==> config.mk <==
export PLATFORM = asap7
export DESIGN_NAME = pc_register_64
export DESIGN_NICKNAME = d
export VERILOG_FILES = /design/src/rtl/pc_register_64.sv
export SDC_FILE = /design/constraint.sdc
export NUM_CORES = 1
export LEC_CHECK = 0
export ABC_AREA = 0
export BUFFER_PORTS_ARGS = -buffer_cell BUFx4_ASAP7_75t_R
export CAP_MARGIN = 20
export CORE_MARGIN = 2.5
export CORE_UTILIZATION = 55
export CORNER = BC
export DETAILED_ROUTE_END_ITERATION = 7
export PLACE_DENSITY = 0.95
export SLEW_MARGIN = 20
export SYNTH_ARGS = -nofsm -noshare
export SYNTH_HDL_FRONTEND = slang
export SYNTH_SLANG_ARGS = --single-unit
==> constraint.sdc <==
# times in ps, capacitances in fF
create_clock -name clk -period 480 [get_ports clk]
set_clock_uncertainty 5 [all_clocks]
set_input_delay 48 -clock clk [delete_from_list [all_inputs] [get_ports clk]]
set_output_delay 48 -clock clk [all_outputs]
set_load 3 [all_outputs]
==> src/rtl/pc_register_64.sv <==
// pc_register_64: sequential PC/status stage of the Y86-64 SEQ core.
// Registers new_pc into the architectural PC and owns the status code.
// Runs the IDLE/RUN/HALT/ERR run-control FSM and counts retired instructions.
// Optional feature: define PC_BREAKPOINT_EN to add the bp_en/bp_addr/bp_hit
// breakpoint ports. A breakpoint pauses the core back into IDLE.
//
// Control semantics: start is a level request sampled in IDLE only. stall
// freezes every register while in RUN; HALT and ERR are terminal until reset.
module pc_register_64 #(
    parameter logic [63:0] RESET_PC = 64'h0,
    parameter int          CNT_W    = 32
) (
    input  logic             clk,
    input  logic             reset,
    input  logic             start,
    input  logic             stall,
    input  logic [63:0]      new_pc,
    input  logic [3:0]       icode,
    input  logic             instr_valid,
    input  logic             imem_error,
    input  logic             dmem_error,
`ifdef PC_BREAKPOINT_EN
    input  logic             bp_en,
    input  logic [63:0]      bp_addr,
    output logic             bp_hit,
`endif
    output logic [63:0]      pc,
    output logic [2:0]       stat,
    output logic             running,
    output logic [CNT_W-1:0] instr_count
);

    typedef enum logic [1:0] {
        ST_IDLE = 2'd0,
        ST_RUN  = 2'd1,
        ST_HALT = 2'd2,
        ST_ERR  = 2'd3
    } state_t;

    localparam logic [2:0] STAT_AOK = 3'd1;
    localparam logic [2:0] STAT_HLT = 3'd2;
    localparam logic [2:0] STAT_ADR = 3'd3;
    localparam logic [2:0] STAT_INS = 3'd4;

    localparam logic [3:0] ICODE_HALT = 4'h0;

    state_t           state_q, state_d;
    logic [63:0]      pc_q, pc_d;
    logic [2:0]       stat_q, stat_d;
    logic [CNT_W-1:0] cnt_q, cnt_d;
    logic             running_q, running_d;
    logic [CNT_W-1:0] cnt_inc;
    logic             bp_hit_q, bp_hit_d;

    // Saturating increment: the counter sticks at all-ones instead of wrapping.
    always_comb begin
        cnt_inc = (cnt_q == {CNT_W{1'b1}}) ? cnt_q : cnt_q + CNT_W'(1);
    end

    // State register: reset wins over everything, in any state.
    always_ff @(posedge clk) begin
        if (reset) begin
            state_q   <= ST_IDLE;
            pc_q      <= RESET_PC;
            stat_q    <= STAT_AOK;
            cnt_q     <= '0;
            running_q <= 1'b0;
            bp_hit_q  <= 1'b0;
        end else begin
            state_q   <= state_d;
            pc_q      <= pc_d;
            stat_q    <= stat_d;
            cnt_q     <= cnt_d;
            running_q <= running_d;
            bp_hit_q  <= bp_hit_d;
        end
    end

    // Next-state logic: exceptions are checked in fetch-to-memory order.
    always_comb begin
        state_d  = state_q;
        pc_d     = pc_q;
        stat_d   = stat_q;
        cnt_d    = cnt_q;
        bp_hit_d = 1'b0;
        case (state_q)
            ST_IDLE: begin
                if (start) begin
                    state_d = ST_RUN;
                end
            end
            ST_RUN: begin
                if (!stall) begin
                    if (imem_error) begin
                        stat_d  = STAT_ADR;
                        state_d = ST_ERR;
                    end else if (!instr_valid) begin
                        stat_d  = STAT_INS;
                        state_d = ST_ERR;
                    end else if (dmem_error) begin
                        stat_d  = STAT_ADR;
                        state_d = ST_ERR;
                    end else if (icode == ICODE_HALT) begin
                        // The halt itself retires, but the PC stays on it.
                        stat_d  = STAT_HLT;
                        state_d = ST_HALT;
                        cnt_d   = cnt_inc;
                    end else begin
                        pc_d  = new_pc;
                        cnt_d = cnt_inc;
`ifdef PC_BREAKPOINT_EN
                        // Pause before executing the breakpoint target.
                        if (bp_en && (new_pc == bp_addr)) begin
                            state_d  = ST_IDLE;
                            bp_hit_d = 1'b1;
                        end
`endif
                    end
                end
            end
            default: begin
                // HALT and ERR are terminal; only reset leaves them.
            end
        endcase
        running_d = (state_d == ST_RUN);
    end

    // Output logic: all outputs come straight from registers.
    always_comb begin
        pc          = pc_q;
        stat        = stat_q;
        running     = running_q;
        instr_count = cnt_q;
    end

`ifdef PC_BREAKPOINT_EN
    assign bp_hit = bp_hit_q;
`else
    // Without the breakpoint feature the pulse register is never set.
    logic unused_bp;
    assign unused_bp = bp_hit_q;
`endif

endmodule
==> asap7_excerpts/config.mk <==
# Some lines of asap7/config.mk
# A value set with ?= is a default, which the design's own settings replace.
export DONT_USE_CELLS          = *x1p*_ASAP7* *xp*_ASAP7*
export DONT_USE_CELLS          += SDF* ICG*
export IO_PLACER_H             ?= M4
export IO_PLACER_V             ?= M5
export MIN_ROUTING_LAYER       ?= M2
export MIN_CLK_ROUTING_LAYER   ?= M4
export MAX_ROUTING_LAYER       ?= M7
==> asap7_excerpts/tech.lef <==
# Some lines of asap7/lef/asap7_tech_1x_201209.lef
LAYER M2
  TYPE ROUTING ;
  DIRECTION HORIZONTAL ;
  WIDTH 0.018 ;
  PITCH 0.045 0.036 ;
END M2
LAYER M3
  TYPE ROUTING ;
  DIRECTION VERTICAL ;
  PITCH 0.036 ;
  WIDTH 0.018 ;
END M3
LAYER M4
  TYPE ROUTING ;
  DIRECTION HORIZONTAL ;
  PITCH 0.048 ;
  WIDTH 0.024 ;
END M4
LAYER M5
  TYPE ROUTING ;
  DIRECTION VERTICAL ;
  PITCH 0.048 ;
  WIDTH 0.024 ;
END M5
LAYER M6
  TYPE ROUTING ;
  DIRECTION HORIZONTAL ;
  PITCH 0.064 ;
  WIDTH 0.032 ;
END M6
LAYER M7
  TYPE ROUTING ;
  DIRECTION VERTICAL ;
  PITCH 0.064 ;
  WIDTH 0.032 ;
  TYPE ROUTING ;
  DIRECTION VERTICAL ;
END M7
# Some lines of asap7/lef/asap7sc7p5t_28_R_1x_220121a.lef
SITE asap7sc7p5t
  CLASS CORE ;
  SIZE 0.054 BY 0.270 ;
END asap7sc7p5t
==> asap7_excerpts/setRC.tcl <==
# Some lines of asap7/setRC.tcl
# kohm/um and fF/um, for estimates until the routed wires are extracted.
set_layer_rc -layer M2 -resistance 4.62311E-02 -capacitance 1.84542E-01
set_layer_rc -layer M3 -resistance 3.63251E-02 -capacitance 1.53955E-01
set_layer_rc -layer M4 -resistance 2.03083E-02 -capacitance 1.89434E-01
set_layer_rc -layer M5 -resistance 1.93005E-02 -capacitance 1.71593E-01
set_layer_rc -layer M6 -resistance 1.18619E-02 -capacitance 1.76146E-01
set_layer_rc -layer M7 -resistance 1.25311E-02 -capacitance 1.47030E-01
set_wire_rc -signal -resistance 3.23151E-02 -capacitance 1.73323E-01
set_wire_rc -clock -resistance 5.13971E-02 -capacitance 1.44549E-01
==> asap7_excerpts/cells.lib <==
/* Excerpt of the cell library that the flow read, with its values unchanged. Cells: for some kinds
   of gate, the type with the most instances after synthesis of the first run. Some cells of the
   worst setup path after synthesis of the first run are included. Some of that path's arcs have
   their delay table, in full. The other tables are samples, cut to their first index points. Units
   and nominal conditions, the same in each file, are given once. Other cells, attributes and tables
   are omitted. */
/* asap7/lib/NLDM/asap7sc7p5t_INVBUF_RVT_FF_nldm_220122.lib.gz */
library (asap7sc7p5t_INVBUF_RVT_FF_nldm_211120) {
  delay_model : table_lookup;
  capacitive_load_unit (1,ff);
  leakage_power_unit : "1pW";
  time_unit : "1ps";
  voltage_unit : "1V";
  input_threshold_pct_fall : 50;
  input_threshold_pct_rise : 50;
  nom_temperature : 0;
  nom_voltage : 0.77;
  output_threshold_pct_fall : 50;
  output_threshold_pct_rise : 50;
  slew_lower_threshold_pct_fall : 10;
  slew_lower_threshold_pct_rise : 10;
  slew_upper_threshold_pct_fall : 90;
  slew_upper_threshold_pct_rise : 90;
  operating_conditions (PVT_0P77V_0C) {
    process : 1;
    temperature : 0;
    voltage : 0.77;
  }
  cell (INVx1_ASAP7_75t_R) {
    area : 0.04374;
    leakage_power () {
      value : 32.6162;
    }
    pin (Y) {
      direction : output;
      function : "!A";
      max_capacitance : 46.08;
    }
    pin (A) {
      direction : input;
      capacitance : 0.683716;
      rise_capacitance : 0.683678;
      fall_capacitance : 0.683716;
    }
  }
}
/* asap7/lib/NLDM/asap7sc7p5t_OA_RVT_FF_nldm_211120.lib.gz */
library (asap7sc7p5t_OA_RVT_FF_nldm_211120) {
  lu_table_template (delay_template_7x7_x1) {
    variable_1 : input_net_transition;
    variable_2 : total_output_net_capacitance;
  }
  power_lut_template (power_template_7x7_x1) {
    variable_1 : input_transition_time;
    variable_2 : total_output_net_capacitance;
  }
  cell (OA211x2_ASAP7_75t_R) {
    area : 0.11664;
    leakage_power () {
      value : 109.87;
    }
    pin (Y) {
      direction : output;
      function : "(A1 * B * C) + (A2 * B * C)";
      max_capacitance : 92.16;
      internal_power () {
        related_pin : "C";
        when : "(!A1 * A2 * B)";
        rise_power (power_template_7x7_x1) {
          index_1 ("5, 10");
          index_2 ("1.44, 2.88");
          values ( \
            "0.241871, 0.248194", \
            "0.239628, 0.245737" \
          );
        }
      }
    }
    pin (A1) {
      direction : input;
      capacitance : 0.541166;
      rise_capacitance : 0.536639;
      fall_capacitance : 0.541166;
    }
    pin (A2) {
      direction : input;
      capacitance : 0.570419;
      rise_capacitance : 0.570067;
      fall_capacitance : 0.570419;
    }
    pin (B) {
      direction : input;
      capacitance : 0.437017;
      rise_capacitance : 0.437017;
      fall_capacitance : 0.430291;
    }
    pin (C) {
      direction : input;
      capacitance : 0.447261;
      rise_capacitance : 0.447261;
      fall_capacitance : 0.439142;
    }
  }
  cell (OAI21x1_ASAP7_75t_R) {
    area : 0.11664;
    pin (Y) {
      direction : output;
      function : "(!A1 * !A2) + (!B)";
      max_capacitance : 46.08;
      timing () {
        related_pin : "A2";
        timing_sense : negative_unate;
        timing_type : combinational;
        cell_rise (delay_template_7x7_x1) {
          index_1 ("5, 10, 20, 40, 80, 160, 320");
          index_2 ("0.72, 1.44, 2.88, 5.76, 11.52, 23.04, 46.08");
          values ( \
            "7.62249, 9.5004, 13.1941, 20.5259, 35.1274, 64.3086, 122.646", \
            "8.79694, 10.7015, 14.4116, 21.754, 36.3768, 65.5727, 123.861", \
            "10.6223, 12.7978, 16.8088, 24.1873, 38.8103, 68.0325, 126.366", \
            "13.2696, 15.9262, 20.5735, 28.794, 43.4584, 72.717, 131.206", \
            "17.2274, 20.5181, 26.2519, 36.0986, 52.9224, 82.4706, 140.835", \
            "23.354, 27.4966, 34.5892, 46.7621, 66.4664, 100.974, 160.968", \
            "32.9131, 38.2257, 47.4283, 62.7154, 87.3468, 128.026, 197.173" \
          );
        }
      }
    }
    pin (A1) {
      direction : input;
      capacitance : 1.23921;
      rise_capacitance : 1.23921;
      fall_capacitance : 1.22492;
    }
    pin (A2) {
      direction : input;
      capacitance : 1.07892;
      rise_capacitance : 1.07761;
      fall_capacitance : 1.07892;
    }
    pin (B) {
      direction : input;
      capacitance : 1.37889;
      rise_capacitance : 1.37827;
      fall_capacitance : 1.37889;
    }
  }
}
/* asap7/lib/NLDM/asap7sc7p5t_SIMPLE_RVT_FF_nldm_211120.lib.gz */
library (asap7sc7p5t_SIMPLE_RVT_FF_nldm_250407) {
  lu_table_template (delay_template_7x7) {
    variable_1 : input_net_transition;
    variable_2 : total_output_net_capacitance;
  }
  cell (OR4x1_ASAP7_75t_R) {
    area : 0.10206;
    pin (Y) {
      direction : output;
      function : "(A) + (B) + (C) + (D)";
      max_capacitance : 46.08;
      timing () {
        related_pin : "D";
        timing_sense : positive_unate;
        timing_type : combinational;
        cell_fall (delay_template_7x7) {
          index_1 ("5, 10, 20, 40, 80, 160, 320");
          index_2 ("0.72, 1.44, 2.88, 5.76, 11.52, 23.04, 46.08");
          values ( \
            "25.4774, 28.3551, 33.0621, 40.9857, 55.1036, 82.0395, 135.341", \
            "26.2724, 29.148, 33.85, 41.7729, 55.8902, 82.8226, 136.125", \
            "27.7786, 30.6621, 35.3639, 43.2724, 57.4055, 84.3501, 137.654", \
            "30.1552, 33.0999, 37.8695, 45.8455, 59.9948, 86.9274, 140.229", \
            "33.5614, 36.5843, 41.473, 49.6212, 63.9987, 91.0379, 144.367", \
            "39.403, 42.5948, 47.7187, 56.1561, 70.6351, 97.8213, 151.307", \
            "50.4451, 53.9127, 59.4377, 68.282, 83.3181, 110.779, 164.325" \
          );
        }
      }
    }
    pin (A) {
      direction : input;
      capacitance : 0.65693;
      rise_capacitance : 0.65693;
      fall_capacitance : 0.65538;
    }
    pin (B) {
      direction : input;
      capacitance : 0.613645;
      rise_capacitance : 0.602144;
      fall_capacitance : 0.613645;
    }
    pin (C) {
      direction : input;
      capacitance : 0.612334;
      rise_capacitance : 0.599666;
      fall_capacitance : 0.612334;
    }
    pin (D) {
      direction : input;
      capacitance : 0.630443;
      rise_capacitance : 0.61667;
      fall_capacitance : 0.630443;
    }
  }
}
/* asap7/lib/NLDM/asap7sc7p5t_SEQ_RVT_FF_nldm_220123.lib */
library (asap7sc7p5t_SEQ_RVT_FF_nldm_220123) {
  power_lut_template (passive_power_template_7x1) {
    variable_1 : input_transition_time;
  }
  cell (DFFHQNx1_ASAP7_75t_R) {
    area : 0.2916;
    leakage_power () {
      value : 150.698;
    }
    pin (QN) {
      direction : output;
      function : "IQN";
      max_capacitance : 46.08;
    }
    pin (CLK) {
      direction : input;
      capacitance : 0.52201;
      rise_capacitance : 0.517449;
      fall_capacitance : 0.52201;
      internal_power () {
        when : "(!D * !QN)";
        fall_power (passive_power_template_7x1) {
          index_1 ("5, 10, 20");
          values ( \
            "0.729938, 0.724046, 0.718802" \
          );
        }
      }
    }
    pin (D) {
      direction : input;
      capacitance : 0.62135;
      rise_capacitance : 0.62135;
      fall_capacitance : 0.619256;
    }
    ff (IQN,IQNN) {
      clocked_on : "CLK";
      next_state : "!D";
    }
  }
}
# [Use of the excerpt's cells after synthesis of the first run]
[synth_cells_by_type] lib_cell="INVx1" n=106 area_um2=4.636
[synth_cells_by_type] lib_cell="DFFHQNx1" n=102 area_um2=29.743
[synth_cells_by_type] lib_cell="OA211x2" n=70 area_um2=8.165
[synth_cells_by_type] lib_cell="OR4x1" n=16 area_um2=1.633
[synth_cells_by_type] lib_cell="OAI21x1" n=14 area_um2=1.633
[synth_cells_by_type] lib_cell="types not in the excerpt (21)" n=194 area_um2=18.094
[synth_cells_by_type] lib_cell="total" n=502 area_um2=63.904

# [Worst setup path after synthesis of the first run, arc by arc]
# No wires, ideal clock.
[synth_path_start] path_kind="reg-to-reg" launch_clk_at_ps=0.0
[synth_arcs] lib_cell="DFFHQNx1" arc="CLK to QN" edge_in_out="rise to fall" input_transition_ps=0.0 fanout=4 output_load_fF=3.29 cell_delay_ps=41.3 out_arrival_ps=41.3
[synth_arcs] lib_cell="OR4x2" arc="B to Y" edge_in_out="fall to fall" input_transition_ps=26.7 fanout=7 output_load_fF=5.60 cell_delay_ps=42.6 out_arrival_ps=83.9
[synth_arcs] lib_cell="OR3x2" arc="A to Y" edge_in_out="fall to fall" input_transition_ps=23.0 fanout=4 output_load_fF=3.08 cell_delay_ps=30.9 out_arrival_ps=114.8
[synth_arcs] lib_cell="OR4x1" arc="D to Y" edge_in_out="fall to fall" input_transition_ps=14.5 fanout=2 output_load_fF=1.27 cell_delay_ps=29.2 out_arrival_ps=144.0
[synth_arcs] lib_cell="OR4x2" arc="D to Y" edge_in_out="fall to fall" input_transition_ps=13.1 fanout=5 output_load_fF=5.10 cell_delay_ps=40.2 out_arrival_ps=184.2
[synth_arcs] lib_cell="OAI21x1" arc="A2 to Y" edge_in_out="fall to rise" input_transition_ps=21.6 fanout=1 output_load_fF=0.65 cell_delay_ps=10.6 out_arrival_ps=194.8
[synth_arcs] lib_cell="AND3x2" arc="C to Y" edge_in_out="rise to rise" input_transition_ps=12.7 fanout=1 output_load_fF=0.62 cell_delay_ps=20.2 out_arrival_ps=215.0
[synth_path_end] arrival_ps=215.0 t_required_ps=459.8 path_slack_ps=244.8

==> results.sh, run 1 <==
export IMPL_peakVddDrop_mv=3.869
export IMPL_yosys_warnings=1
export IMPL_netlist_top_cells_count="106 x INVx1, 102 x DFFHQNx1, 70 x OA211x2"
export IMPL_endpoint="pc[16]$_SDFFE_PP0P_"
export IMPL_cp_required_ps=521
export IMPL_num_io_pins=175
export IMPL_crit_start="state_q[1]$_SDFF_PP0_"
export IMPL_setup_tns_ps=0
export IMPL_dieArea_sq_um=249.0
export IMPL_nets=731
export IMPL_switching_share_pct=22.22
export IMPL_holdBufCountCts=0
export IMPL_dp_hpwl_um=1382
export IMPL_initial_utilization_pct=56.76
export IMPL_htree_levels=3
export IMPL_synth_seq_area_share_pct=46.54
export IMPL_cts_setup_buffers=0
export IMPL_worst_path_largest_cell_delay_ps=50
export IMPL_synth_area_leaders="DFFHQNx1 47%, OA211x2 13%, AO21x1 9.3%"
export IMPL_finalNonFillerCells=739
export IMPL_crit_buf_inv=4
export IMPL_avgViaCountPerCell=6.982
export IMPL_slew_headroom_pct=23.88
export IMPL_crit_fanout=65
export IMPL_seq_area_sq_um=29.74
export IMPL_p_clk_share_pct=34.9
export IMPL_drtAntennaViolNets=0
export IMPL_cts_root_buf="BUFx4"
export IMPL_synth_xor_area_share_pct=2.875
export IMPL_n_antenna_cell=0
export IMPL_cp_slowest_cell="BUFx3"
export IMPL_multiInputGateArea_sq_um=27.02
export IMPL_route_vias_total=5160
export IMPL_fmax_mhz=3529
export IMPL_nFillCells=496
export IMPL_grt_max_degree=99
export IMPL_synth_ff_type="DFFHQNx1"
export IMPL_drcViolationCount=0
export IMPL_synthSimpleGateAreaFrac_pct=13.83
export IMPL_leakagePower_nw=58.93
export IMPL_rows=39
export IMPL_synthAdderAreaFrac_pct=0
export IMPL_rsz0062_at_grt="no"
export IMPL_status="completed"
export IMPL_p_sw_mw=0.1321
export IMPL_cts_tree="built"
export IMPL_r2r_start="state_q[1]$_SDFF_PP0_"
export IMPL_cts_num_sinks=102
export IMPL_cts_max_path_buffers=2
export IMPL_setup_viol=0
export IMPL_worstRegToRegCells=7
export IMPL_die_x_um=15.78
export IMPL_synth_comb_area_leader="compound AO/OA/AOI/OAI gates"
export IMPL_p_comb_share_pct=10.3
export IMPL_synth_nets=577
export IMPL_worst_path_stages=7
export IMPL_wirelength_um=1751
export IMPL_crit_chain="INVx1 > OR3x1 > INVx1 > BUFx3 > NAND2x1 > BUFx3 > OA211x2"
export IMPL_netlist_area_sq_um=63.90
export IMPL_drtIter0Drc=208
export IMPL_cts_resized=0
export IMPL_hold_path_cell_count=2
export IMPL_grt_first_pass_wirelength_um=2583
export IMPL_period_share_pct=59.04
export IMPL_synth_top_area_share_pct=46.54
export IMPL_period_minus_slack_ps=283.4
export IMPL_r2r_slack_ps=197
export IMPL_drive_gt1_share_pct=45.54
export IMPL_syn_to_final_growth_pct=31.05
export IMPL_firstDrtPassIters=4
export IMPL_crit_arrival_ps=324
export IMPL_numPortBuffers=174
export IMPL_synth_largest_area_cell="DFFHQNx1"
export IMPL_routabilityCongestion=0.5424
export IMPL_hp_class="input pin to flip-flop"
export IMPL_numCtsBuffers=9
export IMPL_first_global_vias=4912
export IMPL_gr_usage_all_layers_pct=8.177
export IMPL_p_int_mw=0.4623
export IMPL_ys_seq_elements=102
export IMPL_async_flop_share_pct=0
export IMPL_tightest_slew_ps=243.6
export IMPL_start_kind="flip-flop"
export IMPL_seqPwrFrac_pct=54.9
export IMPL_synth_cells=502
export IMPL_cellPowerDensity_nw_per_um2=7098
export IMPL_dp_cells=723
export IMPL_path_class="flip-flop to flip-flop"
export IMPL_die_y_um=15.78
export IMPL_clkLatencyLatePin_ps=49
export IMPL_maxCapViolations=0
export IMPL_slew_violations=0
export IMPL_end_kind="flip-flop"
export IMPL_wire_per_inst_um=2.369
export IMPL_yosysMostFrequentCell="INVx1"
export IMPL_hold_viol_final=0
export IMPL_avgSynthCellArea_sq_um=0.1273
export IMPL_critical_path_top_delay_family="buffers and inverters"
export IMPL_core_sq_um=112.6
export IMPL_worstReg2RegEnd="pc[16]$_SDFFE_PP0P_"
export IMPL_synth_lib_cells_used_distinct=26
export IMPL_path_clk_slew_ps=23
export IMPL_synth_compound_area_share_pct=25.58
export IMPL_grt_overflow=0
[cell usage in the layout (no fill, tap or decap), drive strengths merged]
master    n
AND4      1
AO21     68
AOI21     1
INV     107
AOI211    1
OR3      17
OA211    70
DFFHQN  102
XNOR2    11
OAI21    14
OR4      20
AND2     11
OR2      10
NAND2     6
NOR2      4
NOR3      4
OR5       2
AND3     17
OA21      3
BUF     192
[per-layer routing]
layer	routed length, um	vias up	global-route usage [%]
M1	-	1983	-
M6	0	0	0
M3	763	403	15.03
M4	276	113	4.942
M2	545	2661	15.79
M5	165	0	4.740
M7	0	-	0
[worst reg2reg max path, delay by kind of cell (launching register included)]
kind / cells / stage delay [ps]
AO/OA/AOI/OAI: 1 / 51
buffers and inverters: 4 / 120
flip-flops: 1 / 45
AND/OR/NAND/NOR: 2 / 62
[metrics by stage]
| stage | setup slack [ps] | hold slack (ps) | utilization, % | cell area (sq um) | total power, mW |
|---|---|---|---|---|---|
| global placement | 185.2 | 33.37 | 72.57 | 81.71 | 0.3996 |
| finish | 196.6 | 4.070 | 74.38 | 83.75 | 0.5945 |
| CTS | 198.7 | 3.733 | 74.38 | 83.75 | 0.5953 |
| detailed placement | 182.8 | 33.88 | 72.57 | 81.71 | 0.4004 |
| floorplan | 244.8 | 31.86 | - | 63.90 | 0.3708 |
| global route | 181.6 | 2.189 | 74.38 | 83.75 | 0.6057 |
[power groups by stage]
| stage | logic, mW | clock network (mW) | registers [mW] |
|---|---|---|---|
| floorplan | 0.0316 | 0 | 0.339 |
| global placement | 0.0603 | 0 | 0.339 |
| detailed placement | 0.0610 | 0 | 0.339 |
| CTS | 0.0611 | 0.208 | 0.326 |
| global route | 0.0633 | 0.216 | 0.326 |
| finish | 0.0610 | 0.207 | 0.326 |
[worst min path at each step]
stage	start	to	slack, ps
final	reset	instr_count[31]$_SDFFE_PP0P_	4
after CTS	reset	instr_count[31]$_SDFFE_PP0P_	4
after global routing	reset	instr_count[31]$_SDFFE_PP0P_	2
after detailed placement	instr_count[31]$_SDFFE_PP0P_	instr_count[31]$_SDFFE_PP0P_	34
after global placement	instr_count[31]$_SDFFE_PP0P_	instr_count[31]$_SDFFE_PP0P_	33
after floorplan	instr_count[31]$_SDFFE_PP0P_	instr_count[31]$_SDFFE_PP0P_	32
[layout make-up]
type | count | area share, %
clock buffers | 15 | 2.350
clock inverters | 1 | 0.08705
inverters | 106 | 5.554
multi-input cells | 260 | 32.26
flip-flops and latches | 102 | 35.52
well taps | 78 | 2.716
repair buffers | 177 | 21.52
[flip-flops by register name (all words and copies together), names as in the netlist]
| register | cells |
|---|---|
| running | 1 |
| state_q | 2 |
| instr_count | 32 |
| stat | 3 |
| pc | 64 |
[cell families after synthesis]
kind of cell,after synthesis
AND/OR/NAND/NOR,92
flip-flops,102
XOR/XNOR,11
buffers and inverters,140
AO/OA/AOI/OAI,157
No activity file was read; power rests on OpenSTA's default activity.
==> run 2, diff against run 1 <==
- CORE_UTILIZATION: 55 -> 46
- PLACE_DENSITY: 0.95 -> 0.89
- clock period: 480 -> 257 ps (I/O delays scaled with it)
==> results.sh, run 2 (synthesized netlist as in run 1, its figures left out) <==
export IMPL_status="completed"
export IMPL_cts_resized=0
export IMPL_end_kind="flip-flop"
export IMPL_fmax_mhz=4161
export IMPL_crit_top_cell="OR4x2"
export IMPL_dieArea_sq_um=281.8
export IMPL_most_common_layout_cells="183 x BUFx4, 105 x INVx1, 102 x DFFHQNx1"
export IMPL_setup_tns_ps=0
export IMPL_cts_setup_buffers=0
export IMPL_grt_max_degree=65
export IMPL_layout_commonest_cell="BUFx4"
export IMPL_path_class="flip-flop to flip-flop"
export IMPL_crit_fanout=7
export IMPL_hp_class="input pin to flip-flop"
export IMPL_dp_hpwl_um=1390
export IMPL_hp_start="dmem_error"
export IMPL_syn_to_final_growth_pct=41.78
export IMPL_cellPowerDensity_nw_per_um2=12950
export IMPL_first_global_vias=5331
export IMPL_period_minus_slack_ps=240.3
export IMPL_maxCapViolations=0
export IMPL_n_antenna_cell=0
export IMPL_firstDrtPassIters=4
export IMPL_setup_viol=0
export IMPL_drtAntennaViolNets=0
export IMPL_numPortBuffers=174
export IMPL_wirelength_m2_um=626
export IMPL_routabilityCongestion=0.5502
export IMPL_cts_root_buf="BUFx4"
export IMPL_drcViolationCount=0
export IMPL_cts_max_path_buffers=2
export IMPL_peakVddDrop_mv=4.934
export IMPL_slew_violations=0
export IMPL_die_x_um=16.79
export IMPL_tightest_slew_ps=106.4
export IMPL_crit_arrival_ps=278
export IMPL_avgViaCountPerCell=6.661
export IMPL_gr_usage_all_layers_pct=7.935
export IMPL_die_y_um=16.79
export IMPL_hold_viol_final=0
export IMPL_nets=813
export IMPL_path_clk_slew_ps=22
export IMPL_cp_required_ps=294
export IMPL_start_kind="flip-flop"
export IMPL_num_io_pins=175
export IMPL_wirelength_um=1879
export IMPL_finalNonFillerCells=827
export IMPL_crit_chain="OR4x2 > OR3x2 > OR4x1 > OR4x2 > OAI21x1 > AND3x2"
export IMPL_drtIter0Drc=172
export IMPL_total_power_mw=1.174
export IMPL_numCtsBuffers=9
export IMPL_rows=42
export IMPL_route_vias_total=5509
export IMPL_dp_cells=744
export IMPL_leakagePower_nw=64.61
export IMPL_core_sq_um=132.9
export IMPL_rsz0062_at_grt="no"
export IMPL_initial_utilization_pct=48.09
export IMPL_holdBufCountCts=67
export IMPL_drive_gt1_share_pct=51.55
export IMPL_crit_start="instr_count[3]$_SDFFE_PP0P_"
export IMPL_postPlaceCellArea_sq_um=83.43
export IMPL_grt_first_pass_wirelength_um=2834
export IMPL_cp_slowest_cell="DFFHQNx1"
export IMPL_r2r_start="instr_count[3]$_SDFFE_PP0P_"
export IMPL_worst_path_largest_cell_delay_ps=46
export IMPL_route_m3_wl_um=827
export IMPL_design_area_sq_um=90.60
export IMPL_largest_reg_flops=64
export IMPL_clkLatencyLatePin_ps=50
export IMPL_wl_m4_um=287
export IMPL_slew_headroom_pct=66.76
export IMPL_cts_tree="built"
export IMPL_wire_per_inst_um=2.272
export IMPL_grt_overflow=0
export IMPL_period_share_pct=93.52
export IMPL_htree_levels=3
export IMPL_cts_num_sinks=102
run 2: power by group:
group	switching, mW	internal (mW)
logic	0.0570	0.0837
clock network	0.207	0.217
registers	0.00302	0.606
total	0.267	0.906
run 2: cell type report:
cell class                      count  area (sq um)
Inverter                          106         4.651
Timing Repair Buffer              259         24.45
Multi-Input combinational cell    260         27.02
Sequential cell                   102         29.74
Fill cell                         596         42.28
Clock buffer                       14         2.100
Clock inverter                      2        0.1895
Tap cell                           84         2.449
run 2: critical path, delay by kind of cell, from the launching register on:
kind            cells  cell delay (ps)
simple gates        5              168
flops               1               46
compound gates      1               11
run 2: layer usage:
layer  global-route usage [%]  part of all wire [%]
M7                     0.2421                  0.32
M6                          0                     0
M5                      3.830                   6.9
M4                      4.236                    15
M3                      14.73                    44
M2                      16.08                    33
run 2: stage by stage:
step | util [%] | hold WS [ps] | worst slack, ps
global route | 68.18 | 2.781 | 12.03
global placement | 62.78 | 33.43 | 18.51
detailed placement | 62.78 | 33.60 | 14.91
CTS | 68.18 | 1.348 | 17.66
floorplan | - | 15.43 | 21.80
finish | 68.18 | 2.721 | 16.66
run 2: path summary, 6_finish.rpt:
path,cells past startpoint,endpoint,slack [ps]
min reg2reg,1,instr_count[31]$_SDFFE_PP0P_,34
max reg2reg,6,instr_count[30]$_SDFFE_PP0P_,17
max,6,instr_count[30]$_SDFFE_PP0P_,17
min,4,stat[0]$_SDFFE_PP1P_,3
==> run 3, diff against run 2 <==
- REMOVE_ABC_BUFFERS: not set -> 1
==> results.sh, run 3 (synthesized netlist as in run 1, its figures left out) <==
export IMPL_layout_commonest_cell="BUFx4"
export IMPL_period_minus_slack_ps=239.6
export IMPL_hp_class="input pin to flip-flop"
export IMPL_crit_arrival_ps=276
export IMPL_avgViaCountPerCell=6.733
export IMPL_dp_cells=756
export IMPL_grt_first_pass_wirelength_um=2847
export IMPL_worstRegToRegCells=6
export IMPL_die_y_um=16.79
export IMPL_period_share_pct=93.24
export IMPL_cts_max_path_buffers=2
export IMPL_cp_required_ps=294
export IMPL_path_class="flip-flop to flip-flop"
export IMPL_initial_utilization_pct=48.09
export IMPL_slew_headroom_pct=72.39
export IMPL_cts_setup_buffers=0
export IMPL_dp_hpwl_um=1461
export IMPL_n_antenna_cell=0
export IMPL_cts_resized=0
export IMPL_slew_violations=0
export IMPL_cts_tree="built"
export IMPL_maxCapViolations=0
export IMPL_fmax_mhz=4173
export IMPL_grt_use_m4_pct=3.819
export IMPL_clkLatencyLatePin_ps=49
export IMPL_rows=42
export IMPL_numCtsBuffers=9
export IMPL_grt_overflow=0
export IMPL_hold_viol_final=0
export IMPL_hold_ws_ps=3.059
export IMPL_dieArea_sq_um=281.8
export IMPL_cellPowerDensity_nw_per_um2=11990
export IMPL_tightest_slew_ps=88.34
export IMPL_setup_viol=0
export IMPL_status="completed"
export IMPL_drtIter0Drc=214
export IMPL_cts_root_buf="BUFx4"
export IMPL_drcViolationCount=0
export IMPL_r2r_start="instr_count[3]$_SDFFE_PP0P_"
export IMPL_grt_max_degree=50
export IMPL_finalNonFillerCells=839
export IMPL_wire_per_inst_um=2.265
export IMPL_largest_reg_flops=64
export IMPL_die_x_um=16.79
export IMPL_path_clk_slew_ps=22
export IMPL_nets=825
export IMPL_cts_num_sinks=102
export IMPL_routabilityCongestion=0.5932
export IMPL_crit_start="instr_count[3]$_SDFFE_PP0P_"
export IMPL_route_vias_total=5649
export IMPL_nFillCells=598
export IMPL_first_global_vias=5360
export IMPL_num_io_pins=175
export IMPL_worstReg2RegEnd="instr_count[30]$_SDFFE_PP0P_"
export IMPL_top_usage_layer="M3"
export IMPL_core_sq_um=132.9
export IMPL_m2_usage_pct=13.22
export IMPL_setup_tns_ps=0
export IMPL_peakVddDrop_mv=4.902
export IMPL_htree_levels=3
export IMPL_numPortBuffers=174
export IMPL_gr_usage_all_layers_pct=7.980
export IMPL_wirelength_um=1900
export IMPL_r2r_slack_ps=17
export IMPL_final_util_pct=68.56
export IMPL_end_kind="flip-flop"
export IMPL_rsz0062_at_grt="no"
export IMPL_leakagePower_nw=65.74
export IMPL_syn_to_final_growth_pct=42.57
export IMPL_start_kind="flip-flop"
export IMPL_drive_gt1_share_pct=52.32
export IMPL_drtAntennaViolNets=0
export IMPL_grtUsagem3_pct=17.30
export IMPL_endpoint="instr_count[30]$_SDFFE_PP0P_"
export IMPL_crit_fanout=7
export IMPL_firstDrtPassIters=4
export IMPL_most_common_layout_cells="183 x BUFx4, 105 x INVx1, 102 x DFFHQNx1"
==> run 3: critical path, stage by stage (launching register included) <==
cell and delay [ps]:
DFFHQNx1 46, OR4x2 44, OR3x2 32, OR4x1 31, OR4x2 42, OAI21x1 11, AND3x2 20
==> run 3: cell type report <==
type,count,area [sq um],area share [%]
well taps,84,2.449,2.688
clock buffers,12,1.341,1.472
repair buffers,271,25.56,28.05
flip-flops and latches,102,29.74,32.65
clock inverters,4,0.3499,0.3841
multi-input cells,260,27.02,29.65
inverters,106,4.651,5.105
==> run 3: worst min path at each step <==
stage | start | endpoint | slack, ps | cells past startpoint
after floorplan | reset | instr_count[31]$_SDFFE_PP0P_ | 15 | 1
after CTS | dmem_error | stat[0]$_SDFFE_PP1P_ | 0.8 | 4
after global routing | dmem_error | stat[0]$_SDFFE_PP1P_ | 0.8 | 4
final | dmem_error | stat[0]$_SDFFE_PP1P_ | 3 | 4
after detailed placement | state_q[1]$_SDFF_PP0_ | running$_SDFF_PP0_ | 34 | 1
after global placement | instr_count[31]$_SDFFE_PP0P_ | instr_count[31]$_SDFFE_PP0P_ | 33 | 1
==> run 3: per-stage QoR <==
stage	cell area, sq um	setup slack [ps]	power, mW
after global placement	84.53	19.01	0.7503
final	91.11	17.38	1.092
after detailed placement	84.53	15.81	0.7517
after global routing	91.11	12.81	1.116
after CTS	91.11	17.92	1.095
after floorplan	61.40	-148.8	0.6848
==> run 3: repair_timing <==
action / in CTS / in global routing
hold buffers: 67 / 0
setup endpoints to repair: 0 / 0
hold endpoints to repair: 68 / 0
==> run 3: per-layer routing <==
| layer | up-vias | routed length (um) | share of wire (%) |
|---|---|---|---|
| M1 | 2173 | - | - |
| M2 | 2910 | 545 | 29 |
| M3 | 415 | 961 | 51 |
| M4 | 151 | 225 | 12 |
| M5 | 0 | 167 | 8.8 |
| M6 | 0 | 0 | 0 |
| M7 | - | 0 | 0 |
==> run 3: report_power, final <==
| group | internal (mW) | switching (mW) |
|---|---|---|
| combinational | 0.0848 | 0.0570 |
| clock | 0.135 | 0.206 |
| sequential | 0.606 | 0.00292 |
